### src/rtl/uio_lite_master.sv
// AXI4-Lite master that issues single-word write/read commands to the UIO control-register slave.
// One transaction in flight; completion reported by a one-cycle response pulse.
module uio_lite_master #(
  parameter int unsigned TIMEOUT = 1024,
  parameter int unsigned CNT_W   = 16
) (
  input  logic             M_AXI_ACLK,
  input  logic             M_AXI_ARESETN,
  input  logic             cmd_valid,
  output logic             cmd_ready,
  input  logic             cmd_write,
  input  logic [31:0]      cmd_addr,
  input  logic [31:0]      cmd_wdata,
  output logic             rsp_valid,
  output logic             rsp_write,
  output logic [31:0]      rsp_rdata,
  output logic [1:0]       rsp_resp,
  output logic             busy,
  output logic             timeout_err,
  output logic [CNT_W-1:0] done_cnt,
  output logic [31:0]      M_AXI_AWADDR,
  output logic             M_AXI_AWVALID,
  input  logic             M_AXI_AWREADY,
  output logic [31:0]      M_AXI_WDATA,
  output logic [3:0]       M_AXI_WSTRB,
  output logic             M_AXI_WVALID,
  input  logic             M_AXI_WREADY,
  input  logic [1:0]       M_AXI_BRESP,
  input  logic             M_AXI_BVALID,
  output logic             M_AXI_BREADY,
  output logic [31:0]      M_AXI_ARADDR,
  output logic             M_AXI_ARVALID,
  input  logic             M_AXI_ARREADY,
  input  logic [31:0]      M_AXI_RDATA,
  input  logic [1:0]       M_AXI_RRESP,
  input  logic             M_AXI_RVALID,
  output logic             M_AXI_RREADY
);

  typedef enum logic [2:0] {StIdle, StWr, StWb, StRa, StRd} state_e;

  state_e           state_q, state_d;
  logic [29:0]      addr_q, addr_d;
  logic [31:0]      wdata_q, wdata_d;
  logic             awvalid_q, awvalid_d, wvalid_q, wvalid_d;
  logic             aw_done_q, aw_done_d, w_done_q, w_done_d;
  logic             bready_q, bready_d, arvalid_q, arvalid_d, rready_q, rready_d;
  logic             rsp_valid_q, rsp_valid_d, rsp_write_q, rsp_write_d;
  logic [31:0]      rsp_rdata_q, rsp_rdata_d;
  logic [1:0]       rsp_resp_q, rsp_resp_d;
  logic             timeout_q, timeout_d;
  logic [CNT_W-1:0] done_cnt_q, done_cnt_d;
  logic [31:0]      wd_q, wd_d;
  logic             aw_fin, w_fin;

  // Word-aligned addressing: the byte-lane bits never reach the bus.
  logic unused_addr_bits;
  assign unused_addr_bits = ^cmd_addr[1:0];

  always_comb begin
    state_d     = state_q;
    addr_d      = addr_q;
    wdata_d     = wdata_q;
    awvalid_d   = awvalid_q;
    wvalid_d    = wvalid_q;
    aw_done_d   = aw_done_q;
    w_done_d    = w_done_q;
    bready_d    = bready_q;
    arvalid_d   = arvalid_q;
    rready_d    = rready_q;
    rsp_valid_d = 1'b0;
    rsp_write_d = rsp_write_q;
    rsp_rdata_d = rsp_rdata_q;
    rsp_resp_d  = rsp_resp_q;
    done_cnt_d  = done_cnt_q;
    aw_fin      = aw_done_q | (awvalid_q & M_AXI_AWREADY);
    w_fin       = w_done_q | (wvalid_q & M_AXI_WREADY);
    unique case (state_q)
      StIdle: begin
        if (cmd_valid) begin
          addr_d  = cmd_addr[31:2];
          wdata_d = cmd_wdata;
          if (cmd_write) begin
            awvalid_d = 1'b1;
            wvalid_d  = 1'b1;
            aw_done_d = 1'b0;
            w_done_d  = 1'b0;
            state_d   = StWr;
          end else begin
            arvalid_d = 1'b1;
            state_d   = StRa;
          end
        end
      end
      StWr: begin
        if (awvalid_q && M_AXI_AWREADY) begin
          awvalid_d = 1'b0;
          aw_done_d = 1'b1;
        end
        if (wvalid_q && M_AXI_WREADY) begin
          wvalid_d = 1'b0;
          w_done_d = 1'b1;
        end
        if (aw_fin && w_fin) begin
          bready_d = 1'b1;
          state_d  = StWb;
        end
      end
      StWb: begin
        if (M_AXI_BVALID && bready_q) begin
          bready_d    = 1'b0;
          rsp_resp_d  = M_AXI_BRESP;
          rsp_write_d = 1'b1;
          rsp_valid_d = 1'b1;
          done_cnt_d  = done_cnt_q + CNT_W'(1);
          state_d     = StIdle;
        end
      end
      StRa: begin
        if (arvalid_q && M_AXI_ARREADY) begin
          arvalid_d = 1'b0;
          rready_d  = 1'b1;
          state_d   = StRd;
        end
      end
      StRd: begin
        if (M_AXI_RVALID && rready_q) begin
          rready_d    = 1'b0;
          rsp_rdata_d = M_AXI_RDATA;
          rsp_resp_d  = M_AXI_RRESP;
          rsp_write_d = 1'b0;
          rsp_valid_d = 1'b1;
          done_cnt_d  = done_cnt_q + CNT_W'(1);
          state_d     = StIdle;
        end
      end
      default: state_d = StIdle;
    endcase

    // Watchdog only flags a stall; the transaction keeps waiting for its handshake.
    if ((state_d != state_q) || (state_q == StIdle)) begin
      wd_d = '0;
    end else if (wd_q != TIMEOUT) begin
      wd_d = wd_q + 32'd1;
    end else begin
      wd_d = wd_q;
    end
    timeout_d = timeout_q | ((TIMEOUT != 0) && (state_q != StIdle) && (wd_d == TIMEOUT));
  end

  always_ff @(posedge M_AXI_ACLK) begin
    if (!M_AXI_ARESETN) begin
      state_q     <= StIdle;
      addr_q      <= '0;
      wdata_q     <= '0;
      awvalid_q   <= 1'b0;
      wvalid_q    <= 1'b0;
      aw_done_q   <= 1'b0;
      w_done_q    <= 1'b0;
      bready_q    <= 1'b0;
      arvalid_q   <= 1'b0;
      rready_q    <= 1'b0;
      rsp_valid_q <= 1'b0;
      rsp_write_q <= 1'b0;
      rsp_rdata_q <= '0;
      rsp_resp_q  <= '0;
      timeout_q   <= 1'b0;
      done_cnt_q  <= '0;
      wd_q        <= '0;
    end else begin
      state_q     <= state_d;
      addr_q      <= addr_d;
      wdata_q     <= wdata_d;
      awvalid_q   <= awvalid_d;
      wvalid_q    <= wvalid_d;
      aw_done_q   <= aw_done_d;
      w_done_q    <= w_done_d;
      bready_q    <= bready_d;
      arvalid_q   <= arvalid_d;
      rready_q    <= rready_d;
      rsp_valid_q <= rsp_valid_d;
      rsp_write_q <= rsp_write_d;
      rsp_rdata_q <= rsp_rdata_d;
      rsp_resp_q  <= rsp_resp_d;
      timeout_q   <= timeout_d;
      done_cnt_q  <= done_cnt_d;
      wd_q        <= wd_d;
    end
  end

  assign cmd_ready     = (state_q == StIdle);
  assign busy          = (state_q != StIdle);
  assign rsp_valid     = rsp_valid_q;
  assign rsp_write     = rsp_write_q;
  assign rsp_rdata     = rsp_rdata_q;
  assign rsp_resp      = rsp_resp_q;
  assign timeout_err   = timeout_q;
  assign done_cnt      = done_cnt_q;
  assign M_AXI_AWADDR  = {addr_q, 2'b00};
  assign M_AXI_AWVALID = awvalid_q;
  assign M_AXI_WDATA   = wdata_q;
  assign M_AXI_WSTRB   = 4'hf;
  assign M_AXI_WVALID  = wvalid_q;
  assign M_AXI_BREADY  = bready_q;
  assign M_AXI_ARADDR  = {addr_q, 2'b00};
  assign M_AXI_ARVALID = arvalid_q;
  assign M_AXI_RREADY  = rready_q;

endmodule
### config.mk
export PLATFORM = ihp-sg13g2
export DESIGN_NAME = uio_lite_master
export DESIGN_NICKNAME = d
export VERILOG_FILES = /design/src/rtl/uio_lite_master.sv
export SDC_FILE = /design/constraint.sdc
export NUM_CORES = 1
export LEC_CHECK = 0
export ABC_AREA = 1
export BUFFER_PORTS_ARGS = -buffer_cell sg13g2_buf_2
export CAP_MARGIN = 20
export CORE_AREA = 17 17 201 204
export CTS_BUF_LIST = sg13g2_buf_4
export DETAILED_ROUTE_END_ITERATION = 16
export DIE_AREA = 0 0 218 221
export GPL_TIMING_DRIVEN = 1
export HOLD_SLACK_MARGIN = 0.06
export PLACE_DENSITY = 0.75
export SLEW_MARGIN = 5
export SYNTH_ARGS = -nofsm -noshare
export SYNTH_HDL_FRONTEND = slang
export SYNTH_SLANG_ARGS = --single-unit
### constraint.sdc
create_clock -name M_AXI_ACLK -period 2.26 [get_ports M_AXI_ACLK]
set_input_delay 0.226 -clock M_AXI_ACLK [delete_from_list [all_inputs] [get_ports M_AXI_ACLK]]
set_output_delay 0.226 -clock M_AXI_ACLK [all_outputs]
set_load 0.005 [all_outputs]
* Word-level counts from Yosys, hierarchy flattened
Index checks and enable logic that the tools add are counted.
** Storage, ports and cells
- Register bits :: 157
- Bits of input ports :: 109
- Output and inout port bits :: 160
- Word-level logic and storage cells :: 105
** Cells by class
- Add/sub/neg operators :: 2
- Eq/ne operators :: 16
- Mux-type cells :: 42
- Bitwise operators :: 5
- Reduce and logical (&&, ||, !) cells :: 23
** Operators with widths (count)
- 2-to-1 mux 32 bit :: 2
- adder 32 x 1 -> 32 bit, second input constant :: 1
- == test 32 x 11 -> 1 bit, second input constant :: 1
- 2-to-1 mux 16 bit :: 2
- != test 32 x 11 -> 1 bit, second input constant :: 1
- one-hot mux 16 bit (2 select lines) :: 1
- 2-to-1 mux 1 bit :: 18
- one-hot mux 1 bit (2 select lines) :: 9
- adder 16 x 1 -> 16 bit, second input constant :: 1
- != test 2 bit, second input constant :: 8
- 2-to-1 mux 3 bit :: 5
- one-hot mux 3 bit (5 select lines) :: 1
- AND reduction 4 bit :: 3
- nonzero test 2 bit :: 5
- AND reduction 3 bit :: 3
- logical AND 1 bit :: 7
- == test 3 x 2 -> 1 bit, second input constant :: 2
- 2-to-1 mux 2 bit :: 3
- one-hot mux 2 bit (2 select lines) :: 1
- AND reduction 2 bit :: 2
- == test 3 x 1 -> 1 bit, second input constant :: 1
- == test 3 bit, second input constant :: 1
- logical NOT 3 bit :: 1
- != test 3 bit :: 1
- other kinds (5) :: 8

* Longest topological paths before layout
Gate-level depths: netlist of run 1.
- Depth after elaboration :: 11
- Gate-level depth with buffers :: 36
- Gate-level depth less buffers :: 36

* Worst setup path after synthesis of run 1
No wires, ideal clock.
- Kind :: reg2reg
- Start point :: register wd_q[1]
- End point :: register timeout_q, in the netlist timeout_err
- Library setup time :: 0.118 ns
- Arrival :: 2.068 ns
- Data required time :: 2.142 ns
- Setup slack :: 0.074 ns
- Cell stages (with the launch flop) :: 19
- Path buffers :: 0
- Clock period less this slack :: 2.186 ns
- Cells stage by stage :: dfrbpq_1 nand3_1 nor3_2 nand4_1 nor3_2 nand4_1 nor3_2 nand4_1 nor3_2 nand4_1 nor3_2 nor2_1 nand2_2 nand2_1 nor2_2 nand3_1 nor2_2 nor2b_2 nor2b_2
** Between the ends
- Word-level cells in the longest chain between the ends :: 6
- Elaborated cells between the ends (all ways) :: 7
- Those cells by class :: add/sub: 1; eq/ne: 2; mux: 2; bitwise: 1; reduce/logical: 1
** Ends and longest elaborated chain
- start, declared :: RTL line 53 : logic [31:0] wd_q, wd_d;
- start signal, assigned :: RTL line 187 : wd_q <= wd_d;
- adder 32 x 1 -> 32 bit / != test 32 x 11 -> 1 bit (equally long branches) :: RTL line 144, 143
- 2-to-1 mux 32 bit * :: RTL line 143 : end else if (wd_q != TIMEOUT) begin
- 2-to-1 mux 32 bit * :: RTL line 141 : if ((state_d != state_q) || (state_q == StIdle)) begin
- == test 32 x 11 -> 1 bit * :: RTL line 148 : timeout_d = timeout_q | ((TIMEOUT != 0) && (state_q != StIdle) && (wd_d == TIMEOUT));
- logical AND 1 bit * :: RTL line 148
- bitwise OR 1 bit * :: RTL line 148
- end signal, assigned :: RTL line 185 : timeout_q <= timeout_d;
- end, declared :: RTL line 51 : logic timeout_q, timeout_d;
Mark *: on every way between the ends. The rest lies on a longest branch, timed or not.
A chain may end at the register's enable or synchronous reset.

* Worst setup path after layout of run 1
Ends and elaborated chain as after synthesis.

==> metrics.log, run 1 <==
[metrics] initial core utilization: about two fifths
[metrics] Post-synth top flop: sg13g2_dfrbpq_1
[metrics] crit path capture type: flip-flop
[metrics] CP Data Arrival Time: about 2.6 ns
[metrics] Die Outline Area: just under 50000 um^2
[metrics] cell area after layout: a little under 20000 um^2
[metrics] max-slew violation count: 0
[metrics] number of storage elements in the synthesis netlist: about 160
[metrics] CTS tree: done
[metrics] initial antenna violation count: 0
[metrics] CP max stage delay: roughly 0.2 ns
[metrics] commonest cells after routing, fill and taps aside: sg13g2_buf_2, sg13g2_tiehi, sg13g2_dfrbpq_1
[metrics] grt ovf: 0
[metrics] clock-pin transition on the worst setup and hold timing paths: approximately 0.040 ns
[metrics] fmax: between 400 and 500 MHz
[metrics] H-tree depth: 5
[metrics] setup repair after global routing missed its margin: yes
[metrics] violations in the final reports: fanout limit, setup timing
[metrics] number of vias per cell: roughly 5.1
[metrics] launching element type of the critical path: flip-flop
[metrics] clock sink count: 157
[metrics] aggregate routed wire length: between 30 and 40 mm
[metrics] Placement Cell Area: roughly 17000 um^2
[metrics] number of standard-cell rows in the floorplan: 48
[metrics] sequential-to-total area share from yosys stat: ~58%
[metrics] RePlAce Congestion: about 0.57
[metrics] Placement Setup Slack: -0.0367 ns
[metrics] Critical-path top delay cell: sg13g2_dfrbpq_2
[metrics] pins over their fanout limit: 1
[metrics] most common library cell in the layout ignoring fill and taps: sg13g2_buf_2
[metrics] detailed-router iteration count before antenna repair: 4
[metrics] Final period util: 103%
[metrics] overall die height: between 200 and 250 um
[metrics] Clk Tree Root Cell: sg13g2_buf_4
[metrics] gate count of the mapped netlist: 870
[metrics] clock latency on the worst-skew pair: ~0.40 ns
[metrics] required time worst endpoint: ~2.5 ns
[metrics] overall power consumption: a little over 6 mW
[metrics] global router's overall resource usage: 9.31%
[metrics] half-perimeter wire length after detailed placement: roughly 25 mm
[metrics] worst vdd ir: between 6 and 7 mV
[metrics] final count of negative-setup-slack endpoints: 2
[metrics] number of DRC violations after detailed-routing iteration 0: 362
[metrics] Final Instance Count excl. Fillers: around 1500
[metrics] number of hold-slack violations in the final timing report: 0
[metrics] die width: 218 um
[metrics] cells along the critical path: nand2_2, nor3_2, nand4_1, nor3_2, nand4_1, buf_2, nor3_2, nand4_1, nor3_2, nand3_1, nor3_2, buf_2, nand2b_1, buf_2, nand2_2, nand2_2, nand2_1, nor2_2, nand3_1, nor2_2, nor2b_2, nor2b_2
[metrics] count of synthesis-stage warnings from yosys: 1
[metrics] total DRC errors in the routed layout: 0
[metrics] PortBufs: 258
[metrics] total number of tap cells: 0
[metrics] via count of the first global-routing pass: 7475
[metrics] Setup Crit Path Kind: reg2reg
[metrics] Most common cell on crit path: sg13g2_nor3_2
[metrics] Final ANT Viol Nets: 0
[metrics] total leakage power: between 900 and 1000 nW
[metrics] worst hold slack: roughly 0.095 ns
[metrics] proportion of layout cells with a drive suffix above 1: 25.7%
[metrics] post-DR wirelength/cell: between 20 and 25 um
[metrics] n_diodes: 0
[metrics] hold crit path type: in2reg
[metrics] maximum number of pins on one net before global-route repair: 17
[metrics] Clock Tree Buf Depth: 3
[metrics] overall via count from detail_route: ~7600
[metrics] number of nets in the final layout: 1597
[metrics] Max-Slew Margin vs Limit: 91.2%
[metrics] first-pass GRT wire length: around 50 mm
[metrics] average cell area after synthesis: ~15 um^2
[metrics] Worst Skew: approximately 0.011 ns
[metrics] Top Layer Used: Metal5
[metrics] Min Clock Period, post-route: about 2.3 ns
[metrics] total Metal3 wirelength after detailed routing: about 13 mm
[metrics] family with the most delay on the worst path: simple AND/OR/NAND/NOR gates
[metrics] power per cell area: ~310 nW/um^2
[metrics] outcome: complete, but fails checks
[metrics] number of distinct library cells after synthesis: 27
[metrics] DP Cell Count: 1315
[metrics] Metal4 Wirelength: around 1.8 mm
[metrics] core area: 33300 um^2
[metrics] number of buffers added by the clock tree synthesis step: slightly below 50
[metrics] Area growth, synth to finish: 47.3%
[metrics] Worst Path Buf+Inv: 3
[metrics] Routed Metal2 length: 19.7 mm
[metrics] Tightest Pin Transition: 0.221 ns
[metrics] cell area after technology mapping: between 10000 and 15000 um^2
[metrics] IO Count: 269
[metrics] worst path setup slack after routing: -0.0768 ns
[metrics] maximum net fanout on the critical path: 4
[metrics] minimum setup slack among reg-to-reg paths: -0.08 ns
[metrics] Max-cap violations: 0
==> stage by stage <==
stage,setup TNS [ns],utilization (%)
after CTS,-0.0268,58.4
after global placement,0,51.3
after global routing,-1.25,59.2
after detailed placement,-0.0557,51.3
final,-0.111,59.2
after floorplan,0,-
==> worst paths after layout <==
path                            cells past startpoint                 startpoint                         to
worst max register to register                     22         wd_q[1]$_SDFF_PN0_     timeout_err$_SDFF_PN0_
worst max-delay path                               22         wd_q[1]$_SDFF_PN0_     timeout_err$_SDFF_PN0_
worst min-delay path                                3                  cmd_write      state_q[1]$_SDFF_PN0_
worst min register to register                      1  done_cnt[15]$_SDFFE_PN0P_  done_cnt[15]$_SDFFE_PN0P_
==> what timing repair did <==
action,4_1_cts,5_1_grt
gates resized for setup,6,36
pin swaps,3,12
hold endpoints to repair,95,1
hold buffers,95,1
setup buffers,4,23
endpoints found under the setup margin,2,11
==> routing by layer <==
layer / track usage [%] / vias to the layer above
Metal1: - / 3960
Metal2: 25.2 / 3366
Metal3: 13.0 / 265
Metal4: 0.574 / 2
Metal5: 0 / -
==> sequential cells by signal, indices dropped and copies added (netlist names), 2 cells and up <==
signal,cells
done_cnt,16
rsp_rdata,32
M_AXI_WDATA,32
wd_q,32
addr_q,30
rsp_resp,2
state_q,3
==> cells by family after synthesis <==
group | share of synthesized area [%]
flip-flops | 57.5
AND/OR/NAND/NOR | 15.6
buffers and inverters | 11.1
XOR/XNOR | 0.217
other | 0.109
AO/OA/AOI/OAI | 15.4
==> synthesized netlist by cell type (2+ instances only) <==
library cell / instances / area share (%)
sg13g2_dfrbpq_1: 157 / 58
sg13g2_inv_1: 155 / 6.3
sg13g2_a21oi_1: 115 / 7.8
sg13g2_o21ai_1: 109 / 7.4
sg13g2_buf_1: 78 / 4.2
sg13g2_nor2_1: 70 / 3.8
sg13g2_nand2_1: 55 / 3.0
sg13g2_nor3_1: 40 / 2.7
sg13g2_nand3_1: 19 / 1.3
sg13g2_nand4_1: 13 / 1.1
sg13g2_inv_2: 9 / 0.49
sg13g2_nor3_2: 9 / 1.1
sg13g2_nand2b_1: 5 / 0.34
sg13g2_nor2b_1: 5 / 0.34
sg13g2_nor4_1: 5 / 0.41
sg13g2_nand2_2: 4 / 0.33
sg13g2_nand3b_1: 4 / 0.38
sg13g2_nor2b_2: 4 / 0.38
sg13g2_and2_1: 3 / 0.20
sg13g2_nor2_2: 3 / 0.24
sg13g2_xnor2_1: 2 / 0.22
==> power by group <==
group / total, mW / switching [mW] / internal, mW
Clock: 1.50 / 0.707 / 0.795
Sequential: 4.00 / 0.0610 / 3.94
Combinational: 0.703 / 0.366 / 0.338
Total: 6.20 / 1.13 / 5.07
==> cell type report <==
cell class | count | area [um^2]
Clock buffer | 49 | 711
Clock inverter | 3 | 16.3
Fill cell | 1773 | 13600
Inverter | 164 | 925
Multi-Input combinational cell | 468 | 4290
Sequential cell | 157 | 7700
Tie cell | 165 | 1200
Timing Repair Buffer | 483 | 4860
==> worst min-delay path: cells and delay by family <==
family                 cells  cell delay [ns]
and+or+nand+nor            1             0.09
AOI/OAI and AO/OA          1             0.07
buffers and inverters      1             0.06
Power figures use the tool's default switching activity.
==> run 2, diff against run 1 <==
--- a/config.mk
+++ b/config.mk
@@ -8,13 +8,13 @@
 export ABC_AREA = 1
 export BUFFER_PORTS_ARGS = -buffer_cell sg13g2_buf_2
 export CAP_MARGIN = 20
-export CORE_AREA = 17 17 201 204
+export CORE_AREA = 17 17 187 190
 export CTS_BUF_LIST = sg13g2_buf_4
 export DETAILED_ROUTE_END_ITERATION = 16
-export DIE_AREA = 0 0 218 221
+export DIE_AREA = 0 0 204 207
 export GPL_TIMING_DRIVEN = 1
 export HOLD_SLACK_MARGIN = 0.06
-export PLACE_DENSITY = 0.75
+export PLACE_DENSITY = 0.85
 export SLEW_MARGIN = 5
 export SYNTH_ARGS = -nofsm -noshare
 export SYNTH_HDL_FRONTEND = slang
==> metrics.log, run 2 (synthesis results as in run 1) <==
[metrics] number of vias per cell: between 5 and 6
[metrics] CP Data Arrival Time: between 2 and 3 ns
[metrics] Die Outline Area: 42200 um^2
[metrics] sum of negative setup slack: -0.0956 ns
[metrics] Clock Tree Buf Depth: 3
[metrics] total DRC errors in the routed layout: 0
[metrics] maximum net fanout on the critical path: 3
[metrics] launching element type of the critical path: flip-flop
[metrics] FILL cells: between 1000 and 1500
[metrics] IO Count: ~270
[metrics] total leakage power: 704 nW
[metrics] PortBufs: between 200 and 300
[metrics] outcome: complete, but fails checks
[metrics] number of nets in the final layout: ~1600
[metrics] Internal: between 5 and 6 mW
[metrics] number of buffers added by the clock tree synthesis step: roughly 50
[metrics] pins over their fanout limit: 1
[metrics] setup repair after global routing missed its margin: yes
[metrics] Tightest Pin Transition: ~0.32 ns
[metrics] Max-Slew Margin vs Limit: between 80% and 90%
[metrics] Sw Pwr: approximately 1.1 mW
[metrics] post-DR wirelength/cell: 23.3 um
[metrics] core area: about 29000 um^2
[metrics] overall via count from detail_route: slightly below 8000
[metrics] proportion of power drawn by the clock network: between 20% and 30%
[metrics] Max-cap violations: 0
[metrics] power per cell area: 312 nW/um^2
[metrics] overall power consumption: just over 6 mW
[metrics] RePlAce Congestion: ~0.58
[metrics] switching share of power: between 10% and 20%
[metrics] number of standard-cell rows in the floorplan: 45
[metrics] initial core utilization: between 40 and 50%
[metrics] crit path capture type: flip-flop
[metrics] die width: between 200 and 250 um
[metrics] Final ANT Viol Nets: 0
[metrics] violations in the final reports: fanout limit, setup timing
[metrics] n_diodes: 0
[metrics] Worst Skew: between 0.01 and 0.015 ns
[metrics] Min Clock Period, post-route: 2.36 ns
[metrics] number of hold-slack violations in the final timing report: 0
[metrics] half-perimeter wire length after detailed placement: 24.7 mm
[metrics] Clk Tree Root Cell: sg13g2_buf_4
[metrics] worst vdd ir: 2.98 mV
[metrics] max-slew violation count: 0
[metrics] proportion of layout cells with a drive suffix above 1: approximately 25%
[metrics] final count of negative-setup-slack endpoints: 1
[metrics] Setup Crit Path Kind: reg2reg
[metrics] CTS tree: done
[metrics] number of DRC violations after detailed-routing iteration 0: between 400 and 500
[metrics] via count of the first global-routing pass: 7405
[metrics] hold crit path type: in2reg
[metrics] clock latency on the worst-skew pair: 0.39 ns
[metrics] global router's overall resource usage: between 10% and 20%
[metrics] worst path setup slack after routing: -0.0956 ns
[metrics] fmax: 425 MHz
[metrics] required time worst endpoint: between 2 and 3 ns
[metrics] commonest cells after routing, fill and taps aside: sg13g2_buf_2, sg13g2_tiehi, sg13g2_dfrbpq_1
[metrics] initial antenna violation count: 0
[metrics] portion of total power attributed to sequential cells: between 60% and 70%
[metrics] overall die height: ~210 um
[metrics] H-tree depth: 5
[metrics] aggregate routed wire length: about 35 mm
[metrics] clock sink count: 157
[metrics] combinational power share: a little under an eighth
[metrics] clock-pin transition on the worst setup and hold timing paths: ~0.040 ns
[metrics] maximum number of pins on one net before global-route repair: 17
[metrics] most common library cell in the layout ignoring fill and taps: sg13g2_buf_2
[metrics] detailed-router iteration count before antenna repair: 4
[metrics] Area growth, synth to finish: 47.9%
[metrics] grt ovf: 0
[metrics] first-pass GRT wire length: ~50 mm
[metrics] Final period util: 104%
[metrics] total number of tap cells: 0
-- run 2: layout make-up --
cell class | count | area, um^2 | area share (%)
flip-flops and latches | 157 | 7690 | 38.9
repair buffers | 495 | 4940 | 25.0
multi-input cells | 468 | 4300 | 21.7
tie cells | 165 | 1200 | 6.05
inverters | 164 | 922 | 4.66
clock buffers | 49 | 711 | 3.60
clock inverters | 3 | 16.3 | 0.0825
-- run 2: worst max-delay path, stage by stage (launching register included) --
cell             delay (ns)
sg13g2_dfrbpq_2        0.20
sg13g2_buf_1           0.07
sg13g2_nand3_1         0.11
sg13g2_nor3_2          0.10
sg13g2_nand4_1         0.17
sg13g2_nor3_2          0.15
sg13g2_buf_1           0.09
sg13g2_buf_1           0.07
sg13g2_buf_1           0.07
sg13g2_buf_1           0.06
sg13g2_buf_1           0.06
sg13g2_buf_1           0.06
sg13g2_buf_1           0.08
sg13g2_nor2_1          0.06
sg13g2_nor3_1          0.12
sg13g2_nand4_1         0.15
sg13g2_nand3b_1        0.15
sg13g2_nor3_2          0.11
sg13g2_nand2_1         0.08
sg13g2_nor2_2          0.05
sg13g2_nand3_1         0.10
sg13g2_nor2_2          0.08
sg13g2_nor2b_2         0.04
sg13g2_nor2b_2         0.04
-- run 2: what timing repair did --
action                                  4_1_cts  5_1_grt
resized for setup                            11       29
hold buffers                                 93        1
pin swaps                                    14       15
setup buffers                                25       13
hold endpoints to repair                     93        2
endpoints found under the setup margin        4       13
-- run 2: power by group through the flow --
stage | registers (mW) | logic, mW | clock network, mW
2_1_floorplan | 4.03 | 0.284 | 0
3_3_place_gp | 4.03 | 0.563 | 0
3_5_place_dp | 4.04 | 0.576 | 0
4_1_cts | 3.99 | 0.680 | 1.49
5_1_grt | 4.00 | 0.776 | 1.61
6_report | 4.00 | 0.709 | 1.46
-- run 2: routing by layer --
metal / wire, um / GRT usage (%)
Metal2: 19800 / 30.7
Metal3: 12500 / 13.6
Metal4: 2550 / 0.600
Metal5: 128 / 0.132
-- run 2: path summary, 6_finish.rpt --
path                                                  start                          end  slack (ns)  cells past startpoint
worst max-delay path                     wd_q[0]$_SDFF_PN0_       timeout_err$_SDFF_PN0_        -0.1                     23
worst min-delay path                          M_AXI_ARESETN          wd_q[20]$_SDFF_PN0_        0.09                      2
worst max register to register           wd_q[0]$_SDFF_PN0_       timeout_err$_SDFF_PN0_        -0.1                     23
worst min register to register  M_AXI_WDATA[6]$_SDFFE_PN0P_  M_AXI_WDATA[6]$_SDFFE_PN0P_        0.29                      2
-- run 2: through the flow --
stage / utilization [%] / hold WS (ns) / setup WS [ns] / instances / instance area (um^2)
6_report: 68.6 / 0.0908 / -0.0956 / 1501 / 19800
5_1_grt: 68.6 / 0.0619 / -0.243 / 1501 / 19800
4_1_cts: 67.9 / 0.0670 / -0.0544 / 1487 / 19600
3_5_place_dp: 59.3 / 0.278 / -0.0851 / 1317 / 17100
3_3_place_gp: 59.3 / 0.275 / 0.00215 / 1317 / 17100
2_1_floorplan: - / 0.271 / 0.0744 / 1033 / 14600
==> run 3, diff against run 2 <==
--- a/config.mk
+++ b/config.mk
@@ -15,6 +15,7 @@
 export GPL_TIMING_DRIVEN = 1
 export HOLD_SLACK_MARGIN = 0.06
 export PLACE_DENSITY = 0.85
+export SKIP_LAST_GASP = 1
 export SLEW_MARGIN = 5
 export SYNTH_ARGS = -nofsm -noshare
 export SYNTH_HDL_FRONTEND = slang
==> metrics.log, run 3 (synthesis results as in run 1) <==
[metrics] minimum setup slack among reg-to-reg paths: -0.09 ns
[metrics] Area growth, synth to finish: 47.6%
[metrics] hold crit path type: in2reg
[metrics] violations in the final reports: fanout limit, setup timing
[metrics] overall via count from detail_route: ~7900
[metrics] die width: 204 um
[metrics] aggregate routed wire length: 35.1 mm
[metrics] commonest cells after routing, fill and taps aside: sg13g2_buf_2, sg13g2_tiehi, sg13g2_dfrbpq_1
[metrics] number of nets in the final layout: ~1600
[metrics] PortBufs: 258
[metrics] worst path setup slack after routing: -0.0921 ns
[metrics] power per cell area: around 310 nW/um^2
[metrics] launching element type of the critical path: flip-flop
[metrics] CTS tree: done
[metrics] cells along the critical path: buf_1, nand3_1, nor3_2, nand4_1, nor3_2, buf_1, buf_1, buf_1, buf_1, buf_1, buf_1, buf_1, nor2_1, nor3_2, nand4_1, nand3b_1, nor3_2, nand2_1, nor2_2, nand3_1, nor2_2, nor2b_2, nor2b_2
[metrics] pins over their fanout limit: 1
[metrics] outcome: complete, but fails checks
[metrics] launching element of the worst setup path: wd_q[0]$_SDFF_PN0_
[metrics] worst vdd ir: between 3 and 4 mV
[metrics] number of standard-cell rows in the floorplan: 45
[metrics] Setup Crit Path Kind: reg2reg
[metrics] Placement Cell Area: between 15000 and 20000 um^2
[metrics] detailed-router iteration count before antenna repair: 4
[metrics] initial core utilization: 46.4%
[metrics] Min Clock Period, post-route: ~2.4 ns
[metrics] origin of the critical flop-to-flop path: wd_q[0]$_SDFF_PN0_
[metrics] overall die height: 207 um
[metrics] core area: 28800 um^2
[metrics] worst hold slack: just over 0.09 ns
[metrics] endpoint of the worst setup timing path: timeout_err$_SDFF_PN0_
[metrics] first-pass GRT wire length: ~51 mm
[metrics] Final period util: 104%
[metrics] number of vias per cell: about 5.3
[metrics] number of buffers added by the clock tree synthesis step: slightly below 50
[metrics] H-tree depth: 5
[metrics] most common library cell in the layout ignoring fill and taps: sg13g2_buf_2
[metrics] required time worst endpoint: between 2 and 3 ns
[metrics] Critical-path top delay cell: sg13g2_dfrbpq_2
[metrics] Placement Setup Slack: -0.0851 ns
[metrics] proportion of layout cells with a drive suffix above 1: ~25%
[metrics] total leakage power: roughly 710 nW
[metrics] fmax: around 430 MHz
[metrics] number of DRC violations after detailed-routing iteration 0: approximately 500
[metrics] clock sink count: 157
[metrics] number of hold-slack violations in the final timing report: 0
[metrics] CP Data Arrival Time: between 2 and 3 ns
[metrics] Clock Tree Buf Depth: 3
[metrics] total number of tap cells: 0
[metrics] Clk Tree Root Cell: sg13g2_buf_4
[metrics] grt ovf: 0
[metrics] RePlAce Congestion: ~0.58
[metrics] initial antenna violation count: 0
[metrics] clock-pin transition on the worst setup and hold timing paths: ~0.04 ns
[metrics] global router's overall resource usage: about a tenth
[metrics] maximum number of pins on one net before global-route repair: 17
[metrics] Max-Slew Margin vs Limit: between 80% and 90%
[metrics] Tightest Pin Transition: roughly 0.32 ns
[metrics] via count of the first global-routing pass: roughly 7400
[metrics] total DRC errors in the routed layout: 0
[metrics] cell area after layout: 19700 um^2
[metrics] count of cells along the worst register-to-register path: 23
[metrics] Final ANT Viol Nets: 0
[metrics] capture instance of the worst register-to-register path: timeout_err$_SDFF_PN0_
[metrics] clock latency on the worst-skew pair: 0.40 ns
[metrics] max-slew violation count: 0
[metrics] Max-cap violations: 0
[metrics] Worst Skew: roughly 0.013 ns
[metrics] Most common cell on crit path: sg13g2_buf_1
[metrics] IO Count: ~270
[metrics] hold wc startpoint: M_AXI_ARESETN
[metrics] post-DR wirelength/cell: 23.5 um
[metrics] maximum net fanout on the critical path: 3
[metrics] crit path capture type: flip-flop
[metrics] overall power consumption: roughly 6.2 mW
[metrics] n_diodes: 0
[metrics] half-perimeter wire length after detailed placement: between 20 and 25 mm
[metrics] final count of negative-setup-slack endpoints: 1
[metrics] CP max stage delay: about 0.2 ns
[metrics] Die Outline Area: ~42000 um^2
[metrics] setup repair after global routing missed its margin: yes
[run 3: through the flow]
step | instances | setup TNS (ns) | utilization, %
CTS | 1487 | -0.0709 | 67.9
global route | 1494 | -0.750 | 68.5
detailed placement | 1317 | -0.243 | 59.3
finish | 1494 | -0.0921 | 68.5
global placement | 1317 | 0 | 59.3
floorplan | 1033 | 0 | -
[run 3: routing by layer]
metal | global-route usage, % | wire, um
Metal5 | 0.132 | 128
Metal4 | 0.600 | 2420
Metal3 | 13.6 | 12600
Metal2 | 30.7 | 20000
[run 3: how the worst min path moves through the flow]
stage	slack, ns	cells past startpoint	to
after floorplan	0.27	1	done_cnt[15]$_SDFFE_PN0P_
after detailed placement	0.28	2	M_AXI_WDATA[17]$_SDFFE_PN0P_
after global placement	0.28	2	M_AXI_WDATA[17]$_SDFFE_PN0P_
after CTS	0.07	3	M_AXI_ARVALID$_SDFFE_PN0P_
final	0.09	2	wd_q[20]$_SDFF_PN0_
after global routing	0.06	3	M_AXI_WDATA[25]$_SDFFE_PN0P_
[run 3: report_power, final]
part | internal (mW) | switching (mW)
Combinational | 0.341 | 0.370
Clock | 0.794 | 0.671
Sequential | 3.94 | 0.0617
[run 3: what timing repair did]
| item | in CTS | in global routing |
|---|---|---|
| setup buffers | 25 | 6 |
| gates resized for setup | 10 | 29 |
| setup endpoints to repair | 4 | 13 |
| hold endpoints to repair | 93 | 2 |
| pin swaps | 14 | 13 |
| hold buffers | 93 | 1 |
[run 3: final cells by class]
class	instances	area, um^2
Inverter	164	920
Clock inverter	3	16.3
Timing Repair Buffer	488	4890
Clock buffer	49	711
Sequential cell	157	7690
Tie cell	165	1200
Multi-Input combinational cell	468	4300
Fill cell	1360	9090
[run 3: critical path, delay by kind of cell (launching register included)]
family	cells	cell delay, ns
simple gates	15	1.50
buf+inv	8	0.55
flops	1	0.20
